$ cat src/rtl/mm_arbiter.sv
// Main-memory arbiter for the I-cache and D-cache controllers.
// One requester owns main memory at a time: I/D line-refill bursts of WORDS
// beats, or a single D-side word write. Ties are broken round-robin on the
// side that was not granted last. Each transaction ends with one RELEASE
// cycle that pulses the owner's done output.
module mm_arbiter #(
    parameter int ADDR_W = 32,
    parameter int DATA_W = 32,
    parameter int WORDS  = 4
) (
    input  logic              clk,
    input  logic              reset,
    input  logic              i_re,
    input  logic [ADDR_W-1:0] i_addr,
    output logic              i_valid,
    output logic [DATA_W-1:0] i_rdata,
    output logic              i_done,
    input  logic              d_re,
    input  logic              d_we,
    input  logic [ADDR_W-1:0] d_addr,
    input  logic [DATA_W-1:0] d_wdata,
    output logic              d_valid,
    output logic [DATA_W-1:0] d_rdata,
    output logic              d_done,
    output logic              mm_re,
    output logic              mm_we,
    output logic [ADDR_W-1:0] mm_addr,
    output logic [DATA_W-1:0] mm_wdata,
    input  logic              mm_valid,
    input  logic [DATA_W-1:0] mm_rdata
);

    localparam int BEAT_W = $clog2(WORDS);
    localparam int OFF    = BEAT_W + 2;

    typedef enum logic [2:0] {
        S_IDLE,
        S_GRANT_I,
        S_GRANT_D_RD,
        S_GRANT_D_WR,
        S_RELEASE
    } state_t;

    state_t              r_state;
    state_t              w_next;
    logic [BEAT_W-1:0]   r_beat;
    logic                r_last_d;   // 1: D was granted last (and owns the current transaction)
    logic [ADDR_W-1:0]   r_addr;
    logic [DATA_W-1:0]   r_wdata;

    logic                w_i_req;
    logic                w_d_req;
    logic                w_pick_i;
    logic                w_rd;
    logic                w_beat_last;

    assign w_i_req     = i_re;
    assign w_d_req     = d_re | d_we;
    // I wins when it is alone or when D held the previous grant.
    assign w_pick_i    = w_i_req & (~w_d_req | r_last_d);
    assign w_rd        = (r_state == S_GRANT_I) | (r_state == S_GRANT_D_RD);
    assign w_beat_last = (r_beat == BEAT_W'(WORDS - 1));

    // Returned read data is shared; only the valid strobes are steered.
    assign i_rdata = mm_rdata;
    assign d_rdata = mm_rdata;

    // State register; async reset drops any transaction in flight.
    always_ff @(posedge clk or posedge reset) begin
        if (reset) begin
            r_state <= S_IDLE;
        end else begin
            r_state <= w_next;
        end
    end

    // Next-state selection and output decode from the registered state.
    always_comb begin
        w_next   = r_state;
        mm_re    = 1'b0;
        mm_we    = 1'b0;
        mm_addr  = '0;
        mm_wdata = '0;
        i_valid  = 1'b0;
        d_valid  = 1'b0;
        i_done   = 1'b0;
        d_done   = 1'b0;
        case (r_state)
            S_IDLE: begin
                if (w_pick_i) begin
                    w_next = S_GRANT_I;
                end else if (w_d_req) begin
                    w_next = d_we ? S_GRANT_D_WR : S_GRANT_D_RD;
                end
            end
            S_GRANT_I, S_GRANT_D_RD: begin
                mm_re   = 1'b1;
                mm_addr = {r_addr[ADDR_W-1:OFF], r_beat, 2'b00};
                i_valid = mm_valid & (r_state == S_GRANT_I);
                d_valid = mm_valid & (r_state == S_GRANT_D_RD);
                if (mm_valid && w_beat_last) begin
                    w_next = S_RELEASE;
                end
            end
            S_GRANT_D_WR: begin
                mm_we    = 1'b1;
                mm_addr  = r_addr;
                mm_wdata = r_wdata;
                if (mm_valid) begin
                    w_next = S_RELEASE;
                end
            end
            S_RELEASE: begin
                i_done = ~r_last_d;
                d_done = r_last_d;
                w_next = S_IDLE;
            end
            default: begin
                w_next = S_IDLE;
            end
        endcase
    end

    // Beat counter and round-robin owner; the beat counter wraps to 0 on the last beat.
    always_ff @(posedge clk or posedge reset) begin
        if (reset) begin
            r_beat   <= '0;
            r_last_d <= 1'b1;
        end else begin
            if ((r_state == S_IDLE) && (w_next != S_IDLE)) begin
                r_last_d <= (w_next != S_GRANT_I);
            end
            if (w_rd && mm_valid) begin
                r_beat <= r_beat + 1'b1;
            end
        end
    end

    // Address and write data track the winner while idle and freeze once granted.
    always_ff @(posedge clk) begin
        if (r_state == S_IDLE) begin
            r_addr  <= w_pick_i ? i_addr : d_addr;
            r_wdata <= d_wdata;
        end
    end

endmodule
$ cat config.mk
export PLATFORM = asap7
export DESIGN_NAME = mm_arbiter
export DESIGN_NICKNAME = d
export VERILOG_FILES = /design/src/rtl/mm_arbiter.sv
export SDC_FILE = /design/constraint.sdc
export NUM_CORES = 1
export LEC_CHECK = 0
export CORE_UTILIZATION = 45
export CORNER = WC
export CTS_CLUSTER_SIZE = 14
export DETAILED_ROUTE_END_ITERATION = 8
export DONT_BUFFER_PORTS = 1
export SETUP_SLACK_MARGIN = 15.0
export SYNTH_ARGS = -nofsm -noshare
export SYNTH_HDL_FRONTEND = slang
export SYNTH_SLANG_ARGS = --single-unit
$ cat constraint.sdc
# times in ps, capacitances in fF
create_clock -name clk -period 370 [get_ports clk]
set_input_delay 37 -clock clk [delete_from_list [all_inputs] [get_ports clk]]
set_output_delay 37 -clock clk [all_outputs]
set_load 2 [all_outputs]
==> impl_metrics.toml, run 1 <==
[route]
drtIter0Drc = 41
drtPass1Iterations = 3
vias = 4790
wl_per_cell_um = 2.05
drtAntennaViolNets = 0
drc_errors = 0
vias_per_cell = 6.46
wirelength_um = 1520

[synth]
yosysMostFrequentCell = "NOR2x1"
netlist_instances = 470
synth-seq-cells = 70
syn_area_um2 = 59.1
synthTopCellsByCount = "NOR2x1 (126), BUFx2 (77), DFFHQNx1 (64)"
yosysWarnings = 1
yosys.area.top_type = "DFFHQNx1"
syn_area_per_cell_um2 = 0.126
yosys-top-cells-area = "DFFHQNx1 (32%), NOR2x1 (19%), AOI221x1 (11%)"
ys_async_sr_fraction_pct = 8.57
synthFlopType = "DFFHQNx1"
synth_top_area_share_pct = 31.6
ys_types = 27
yosysSeqAreaShare_pct = 35.4

[sta]
fin_crit_sh_pct = 113
clock_skew_ps = 5.66
hold_violations = 0
setup_slack_ps = -47.8
clock.fmax_mhz = 2390
rsz0062_at_grt = "true"
slew_viol_final = 0
setup_viol = 72
fin_crit_ps = 418
tightest_slew_ps = 208
worst_slew_margin_rel_pct = 35.1

[final_layout]
drive_gt1_share_pct = 49.9
fillCellCount = 575
final-seq-area_um2 = 20.9
antenna_cells = 0
final_area_um2 = 79.3
multi_input_comb_area_um2 = 28.5
nets = 786
area_growth_syn_to_layout_pct = 34.2

[worst_setup_path]
crit_type = "reg -> out"
crit_path_max_incr_delay_ps = 111
worst_ep_required_time_ps = 333
worstSetupStartpointType = "flop"
worst_setup_path_end_kind = "primary output"
reg2reg_slack_ps = -6
slowest_stage = "DFFASRHQNx1"
cp_max_fo = 18
crit_buf_inv = 2
worstPathCellList = "BUFx3 > AO21x2 > BUFx12f > NOR2x1"
crit_family = "flip-flops"
worstPathArrival_ps = 381

[job]
cap_violations = 0

[die]
initial_core_util_pct = 45.7
die_area_um2 = 181
coreArea_um2 = 129
die_w_um = 13.5
io_pins = 268
fp.dieH_um = 13.5
rows = 42

[pwr]
leakage_uw = 0.904
irDropWorstVdd_uv = 6420
intPower_uw = 799
switchingPower_uw = 572
p_clk_share_pct = 9.6
powerDensity_nw_per_um2 = 17300
swShare_pct = 41.7
power_frac_seq_pct = 31.9
combPwrFrac_pct = 58.5

[placement]
io_buffers = 0
place.gp.congestion = 0.541
hpwlAfterDp_um = 862
pre_cts_ws_ps = 30.5
dpl_cell_area_um2 = 55.0

[hold_path]
hold_class = "in -> reg"

[global_route]
track_usage_pct = 8.83
grt_pass1_vias = 4266
grt_max_degree = 36
grt_pass1_wl_um = 2030
grt_overflow_total = 0

[status]
status = "complete, but fails checks"
violations = "negative setup slack"

[clock_network]
h-tree-depth = 3
worstSkewPairLatency_ps = 92
cts_buffers = 9
clk_pin_slew_ps = 38
cts_sinks = 70
tritoncts = "built"
cts_max_path_buffers = 2
cts-root-buf = "BUFx4"
==> registers in the layout, indices dropped and copies added (netlist names) <==
name,cells
r_addr,32
r_beat,2
r_last_d,1
r_state,3
r_wdata,32
==> stage by stage <==
| step | TNS [ps] | util (%) | instances | hold slack, ps | total power, µW |
|---|---|---|---|---|---|
| after floorplan | 0 | - | 475 | 29.0 | 998 |
| after global placement | 0 | 42.6 | 479 | 37.1 | 991 |
| after detailed placement | 0 | 42.6 | 479 | 38.0 | 996 |
| after CTS | -2652 | 52.4 | 612 | -31.7 | 1230 |
| after global routing | -3785 | 61.4 | 741 | -1.66 | 1420 |
| final | -2512 | 61.4 | 741 | 6.45 | 1370 |
==> power by group through the flow <==
stage | clock network [µW] | registers, µW | logic (µW)
floorplan | 0 | 424 | 574
global placement | 0 | 434 | 558
detailed placement | 0 | 434 | 562
CTS | 133 | 434 | 665
global route | 139 | 443 | 842
finish | 132 | 438 | 803
==> what timing repair did <==
item	CTS	global route
hold buffers	103	104
hold endpoints to repair	76	51
setup buffers	11	20
gates resized for setup	58	40
pin swaps	6	4
endpoints found under the setup margin	69	126
gates cloned	3	5
==> cell usage in the layout (no fill, tap or decap), types with 12 or more instances in the layout <==
cell type	count
AND4x1	34
AO21x1	36
AOI221x1	32
BUFx2	227
BUFx3	12
BUFx6f	15
DFFHQNx1	64
INVx1	37
NOR2x1	104
NOR2x2	22
==> cells by family after synthesis <==
family          Yosys count  share of synthesized area, %
compound gates           77                          18.2
xor+xnor                  3                         0.814
buf+inv                 146                          18.6
flops                    70                          35.4
other cells               1                        0.0740
simple gates            173                          26.9
==> worst min-delay path: stages <==
cell,delay [ps]
OA21x2,34
AO21x1,28
BUFx2,27
==> path summary, 6_finish.rpt <==
check | startpoint | to | cells after the start
max | r_state[1] | mm_addr[28] | 4
min | d_re | r_last_d | 3
max reg2reg | r_state[1] | r_addr[8] | 8
min reg2reg | r_addr[24] | r_addr[24] | 1
max in group asynchronous | reset | r_last_d | 5
min in group asynchronous | reset | r_state[1] | 5
==> cell type report <==
cell class	instances	area share [%]
Clock inverter	6	0.644
Tie cell	6	0.331
Timing Repair Buffer	270	29.3
Inverter	42	2.50
Tap cell	84	3.09
Multi-Input combinational cell	253	36.0
Sequential cell	70	26.4
Clock buffer	10	1.71
==> layer usage <==
metal,GRT usage (%),vias up,wire length (µm)
M1,-,1850,-
M2,18.0,2383,495
M3,16.3,365,738
M4,4.02,160,170
M5,5.03,32,109
M6,0.463,0,4
M7,0,-,0
Note: power is estimated with default switching activity, not from simulation.
==> inputs of run 2 (changes only) <==
--- a/config.mk
+++ b/config.mk
@@ -10,6 +10,7 @@
 export CTS_CLUSTER_SIZE = 14
 export DETAILED_ROUTE_END_ITERATION = 8
 export DONT_BUFFER_PORTS = 1
+export REMOVE_ABC_BUFFERS = 1
 export SETUP_SLACK_MARGIN = 15.0
 export SYNTH_ARGS = -nofsm -noshare
 export SYNTH_HDL_FRONTEND = slang
==> run 2 against run 1 <==
The flow still finishes with violations (negative setup slack). Die area unchanged. Sequential power up 7.5%. Global-route usage up 1.8 points. Via count up 7.7%. First-iteration DRC count up 120%. Clock power up 15%. Sequential share of layout area down 2.2 points. Clock-buffer cell count up 3. Core utilization up 5.5 points. Critical endpoint is now mm_addr[3]. Largest power group unchanged.
==> impl_metrics.toml, run 2 (synthesis gave the netlist of run 1 again) <==
[die]
die_area_um2 = 181
rows = 42
fp.dieH_um = 13.5
initial_core_util_pct = 45.7
coreArea_um2 = 129
io_pins = 268
die_w_um = 13.5

[pwr]
powerDensity_nw_per_um2 = 18600
irDropWorstVdd_uv = 7300
leakage_uw = 1.06
finalPower_uw = 1600

[worst_setup_path]
rr_worst_depth = 10
worst_ep_required_time_ps = 333
cp_max_fo = 9
worst_setup_path_end_kind = "primary output"
worstPathArrival_ps = 400
crit_type = "reg -> out"
worstSetupStartpointType = "flop"

[sta]
hold-worst-slack_ps = 7.32
fin_crit_sh_pct = 118
fin_crit_ps = 437
clock_skew_ps = 5.15
slew_viol_final = 0
tightest_slew_ps = 215
setup_slack_ps = -67.2
worst_slew_margin_rel_pct = 32.9
hold_violations = 0
clock.fmax_mhz = 2290
setup_viol = 139
rsz0062_at_grt = "true"

[global_route]
grt_pass1_wl_um = 2330
grt_pass1_vias = 4347
grt_overflow_total = 0
grt_max_degree = 36
track_usage_pct = 10.7

[route]
vias_per_cell = 6.94
drtPass1Iterations = 4
drtAntennaViolNets = 0
wl_per_cell_um = 2.57
vias = 5160
drt-m2-wl_um = 663
m3_length_um = 794
wirelength_um = 1910
wl_m4_um = 293
drtIter0Drc = 91
drc_errors = 0

[final_layout]
final_area_um2 = 86.4
antenna_cells = 0
area_growth_syn_to_layout_pct = 46.2
layout_commonest_cell = "BUFx2"
top_regs = "r_addr x32, r_wdata x32, r_state x3"
final_cell_mix = "BUFx2 (224), NOR2x2 (90), DFFHQNx1 (64), INVx1 (37)"
utilization_pct = 66.8
nets = 789
drive_gt1_share_pct = 60.3

[clock_network]
cts_sinks = 70
cts-root-buf = "BUFx4"
clk_pin_slew_ps = 37
worstSkewPairLatency_ps = 92
cts_max_path_buffers = 2
tritoncts = "built"
h-tree-depth = 3
cts_buffers = 9

[placement]
io_buffers = 0
place.gp.congestion = 0.567
dpl_cell_area_um2 = 54.9
hpwlAfterDp_um = 1100

[hold_path]
whs_path_depth = 4
hold_class = "in -> reg"

[job]
cap_violations = 0

[status]
status = "complete, but fails checks"
violations = "negative setup slack"
==> run 2: changes by cell type in the layout (fill, tap and decap cells not counted), moves of 2 or more <==
| cell | delta |
|---|---|
| NOR2x1 | -68 |
| NOR2x2 | +68 |
| BUFx12f | +11 |
| BUFx3 | -7 |
| BUFx2 | -3 |
| BUFx6f | +3 |
| BUFx4 | +2 |
| BUFx4f | -2 |
| INVx3 | -2 |
==> run 2: timing repair <==
action	4_1_cts	5_1_grt
hold endpoints to repair	76	50
setup buffers	13	21
pin swaps	8	38
setup endpoints to repair	126	140
hold buffers	103	101
resized for setup	90	108
gates cloned	5	10
==> run 2: where the power goes <==
group	internal, µW	switching, µW	leakage [µW]
Combinational	491	490	0.805
Sequential	352	120	0.215
Clock	83.8	67.7	0.0404
Total	926	677	1.06
==> run 2: worst max-delay path: stages, from the launching register on <==
cell and delay, ps:
DFFASRHQNx1 99, BUFx6f 36, OR3x2 77, BUFx10 58
OAI22x1 35
==> run 2: final timing paths <==
path / startpoint / end / slack, ps
min in group asynchronous: reset / r_beat[1] / 26
worst min register to register: r_addr[3] / r_addr[3] / 96
max in group asynchronous: reset / r_last_d / 300
worst max-delay path: r_state[0] / mm_addr[3] / -67
worst max register to register: r_state[0] / r_wdata[28] / -55
worst min-delay path: d_addr[3] / r_addr[3] / 7
==> run 2: per-stage QoR <==
stage                     TNS, ps  setup slack (ps)  instances
after detailed placement    -7.15             -7.15        478
after CTS                   -5228             -63.4        615
after global placement      -5.32             -5.32        478
after floorplan            -23083              -217        371
final                       -5882             -67.2        744
after global routing        -7711             -82.7        744
==> run 2: layout make-up <==
cell class | count | area (µm²)
tie cells | 6 | 0.262
clock inverters | 3 | 0.248
repair buffers | 273 | 26.0
multi-input cells | 253 | 32.6
flip-flops and latches | 70 | 20.9
fillers | 540 | 42.9
clock buffers | 13 | 1.94
well taps | 84 | 2.45
inverters | 42 | 1.94
==> run 2: routing by layer <==
metal	track usage, %	vias up	part of all wire (%)
M3	16.2	439	42
M6	3.70	4	2.6
M5	4.08	57	5.6
M7	0	-	0
M1	-	1856	-
M2	22.9	2646	35
M4	8.08	158	15
==> inputs of run 3 (changes only) <==
--- a/config.mk
+++ b/config.mk
@@ -5,6 +5,7 @@
 export SDC_FILE = /design/constraint.sdc
 export NUM_CORES = 1
 export LEC_CHECK = 0
+export ABC_AREA = 1
 export CORE_UTILIZATION = 45
 export CORNER = WC
 export CTS_CLUSTER_SIZE = 14
==> run 3 against run 2 <==
The run still ends with negative setup slack unresolved. Area after synthesis decreased by 1.1%. First-iteration DRC count is 35% lower. Clock-buffer cell count grew 1. Maximum frequency grew 4.8%. Largest power group unchanged.
==> impl_metrics.toml, run 3 <==
[status]
status = "complete, but fails checks"
violations = "negative setup slack"

[sta]
slew_viol_final = 0
setup_slack_ps = -47.0
fin_crit_sh_pct = 113
setup_viol = 128
worst_slew_margin_rel_pct = 57.3
hold-worst-slack_ps = 3.85
tightest_slew_ps = 137
fin_tns_setup_ps = -3050
clock_skew_ps = 5.54
hold_violations = 0
rsz0062_at_grt = "true"
clock.fmax_mhz = 2400
fin_crit_ps = 417

[synth]
synth-seq-cells = 70
synthTopCellsByCount = "BUFx2 (79), INVx1 (74), DFFHQNx1 (64)"
netlist_instances = 504
yosysMostFrequentCell = "BUFx2"
yosys.area.top_type = "DFFHQNx1"
ys_async_sr_fraction_pct = 8.57
ys_types = 28
syn_area_um2 = 58.4
yosysSeqAreaShare_pct = 35.8
synth_top_area_share_pct = 31.9
synthFlopType = "DFFHQNx1"
syn_area_per_cell_um2 = 0.116
yosys-top-cells-area = "DFFHQNx1 (32%), BUFx2 (9.9%), AOI22x1 (8.0%)"
yosysWarnings = 1

[die]
die_area_um2 = 179
rows = 41
coreArea_um2 = 126
initial_core_util_pct = 46.6
io_pins = 268
die_w_um = 13.4
fp.dieH_um = 13.4

[worst_setup_path]
worst_setup_path_end_kind = "primary output"
crit_type = "reg -> out"
worstPathArrival_ps = 380
worst_ep_required_time_ps = 333
cp_max_fo = 5
reg2reg_slack_ps = -27
worstSetupStartpointType = "flop"

[route]
drtIter0Drc = 59
m3_length_um = 764
drtAntennaViolNets = 0
wl_m4_um = 283
vias = 5178
wirelength_um = 1840
drt-m2-wl_um = 572
drc_errors = 0
drtPass1Iterations = 3
wl_per_cell_um = 2.31
vias_per_cell = 6.49

[pwr]
leakage_uw = 1.07
finalPower_uw = 1480
powerDensity_nw_per_um2 = 17600
irDropWorstVdd_uv = 5530

[clock_network]
cts_sinks = 70
cts_max_path_buffers = 2
tritoncts = "built"
cts_buffers = 9
worstSkewPairLatency_ps = 90
clk_pin_slew_ps = 31
h-tree-depth = 3
cts-root-buf = "BUFx4"

[final_layout]
fin_cells = 798
drive_gt1_share_pct = 61.6
antenna_cells = 0
final-seq-area_um2 = 20.9
layout_commonest_cell = "BUFx2"
final_cell_mix = "BUFx2 (255), INVx1 (74), DFFHQNx1 (64), OA21x2 (34), NAND2x1 (34)"
multi_input_comb_area_um2 = 29.9
fillCellCount = 533
utilization_pct = 67.1
area_growth_syn_to_layout_pct = 44.1
top_regs = "r_addr x32, r_wdata x32, r_state x3"
nets = 847

[placement]
hpwlAfterDp_um = 1080
dp_cells = 508
io_buffers = 0
place.gp.congestion = 0.544

[global_route]
grt_overflow_total = 0
grt_pass1_vias = 4416
track_usage_pct = 10.7
grt_max_degree = 39
grt_pass1_wl_um = 2340

[job]
cap_violations = 0

[hold_path]
hold_class = "in -> reg"
run 3: per-stage QoR:
step                      cell area (µm²)  setup WS [ps]
final                                84.2          -47.0
after global routing                 84.2          -60.0
after CTS                            72.9          -48.2
after detailed placement             54.8          -3.41
after global placement               54.8           5.48
after floorplan                      50.7           -348
run 3: cells by family after synthesis:
| kind of cell | after synthesis | synth area share [%] |
|---|---|---|
| other cells | 1 | 0.0749 |
| simple gates | 149 | 23.9 |
| compound gates | 105 | 20.2 |
| xor+xnor | 2 | 0.574 |
| flops | 70 | 35.8 |
| buf+inv | 177 | 19.5 |
run 3: routing by layer:
layer / part of all wire, % / GRT usage [%] / up-vias
M7: 0.11 / 0 / -
M3: 41 / 17.0 / 394
M5: 6.1 / 4.24 / 88
M1: - / - / 1931
M6: 5.7 / 6.88 / 20
M4: 15 / 8.98 / 148
M2: 31 / 19.3 / 2597
run 3: critical path: stages, from the launching register on:
cell and delay, ps:
DFFASRHQNx1 117, BUFx3 50, NAND3x2 29, NAND2x2 28, AO32x1 65
run 3: final timing paths:
kind	start	depth (start not counted)	end
max in group asynchronous	reset	4	r_last_d
hold reg to reg	r_addr[3]	1	r_addr[3]
hold / removal	i_addr[14]	4	r_addr[14]
setup reg to reg	r_state[2]	8	r_addr[7]
setup / recovery	r_state[2]	4	mm_addr[3]
min in group asynchronous	reset	4	r_state[0]
run 3: final cells by class:
type	instances	share of cell area [%]
Tap cell	82	2.84
Clock buffer	14	1.84
Tie cell	6	0.312
Multi-Input combinational cell	256	35.6
Timing Repair Buffer	293	30.4
Inverter	77	4.16
Sequential cell	70	24.9
run 3: power by group:
part | internal (µW) | total, µW | switching (µW)
clock network | 56.5 | 115 | 58.0
registers | 352 | 411 | 58.6
logic | 497 | 956 | 458
run 3: timing repair:
item | CTS | global route
setup buffers | 20 | 4
pin swaps | 10 | 30
gates resized for setup | 136 | 31
hold buffers | 111 | 134
setup endpoints to repair | 137 | 137
endpoints found under the hold margin | 76 | 65
cloned | 9 | 1
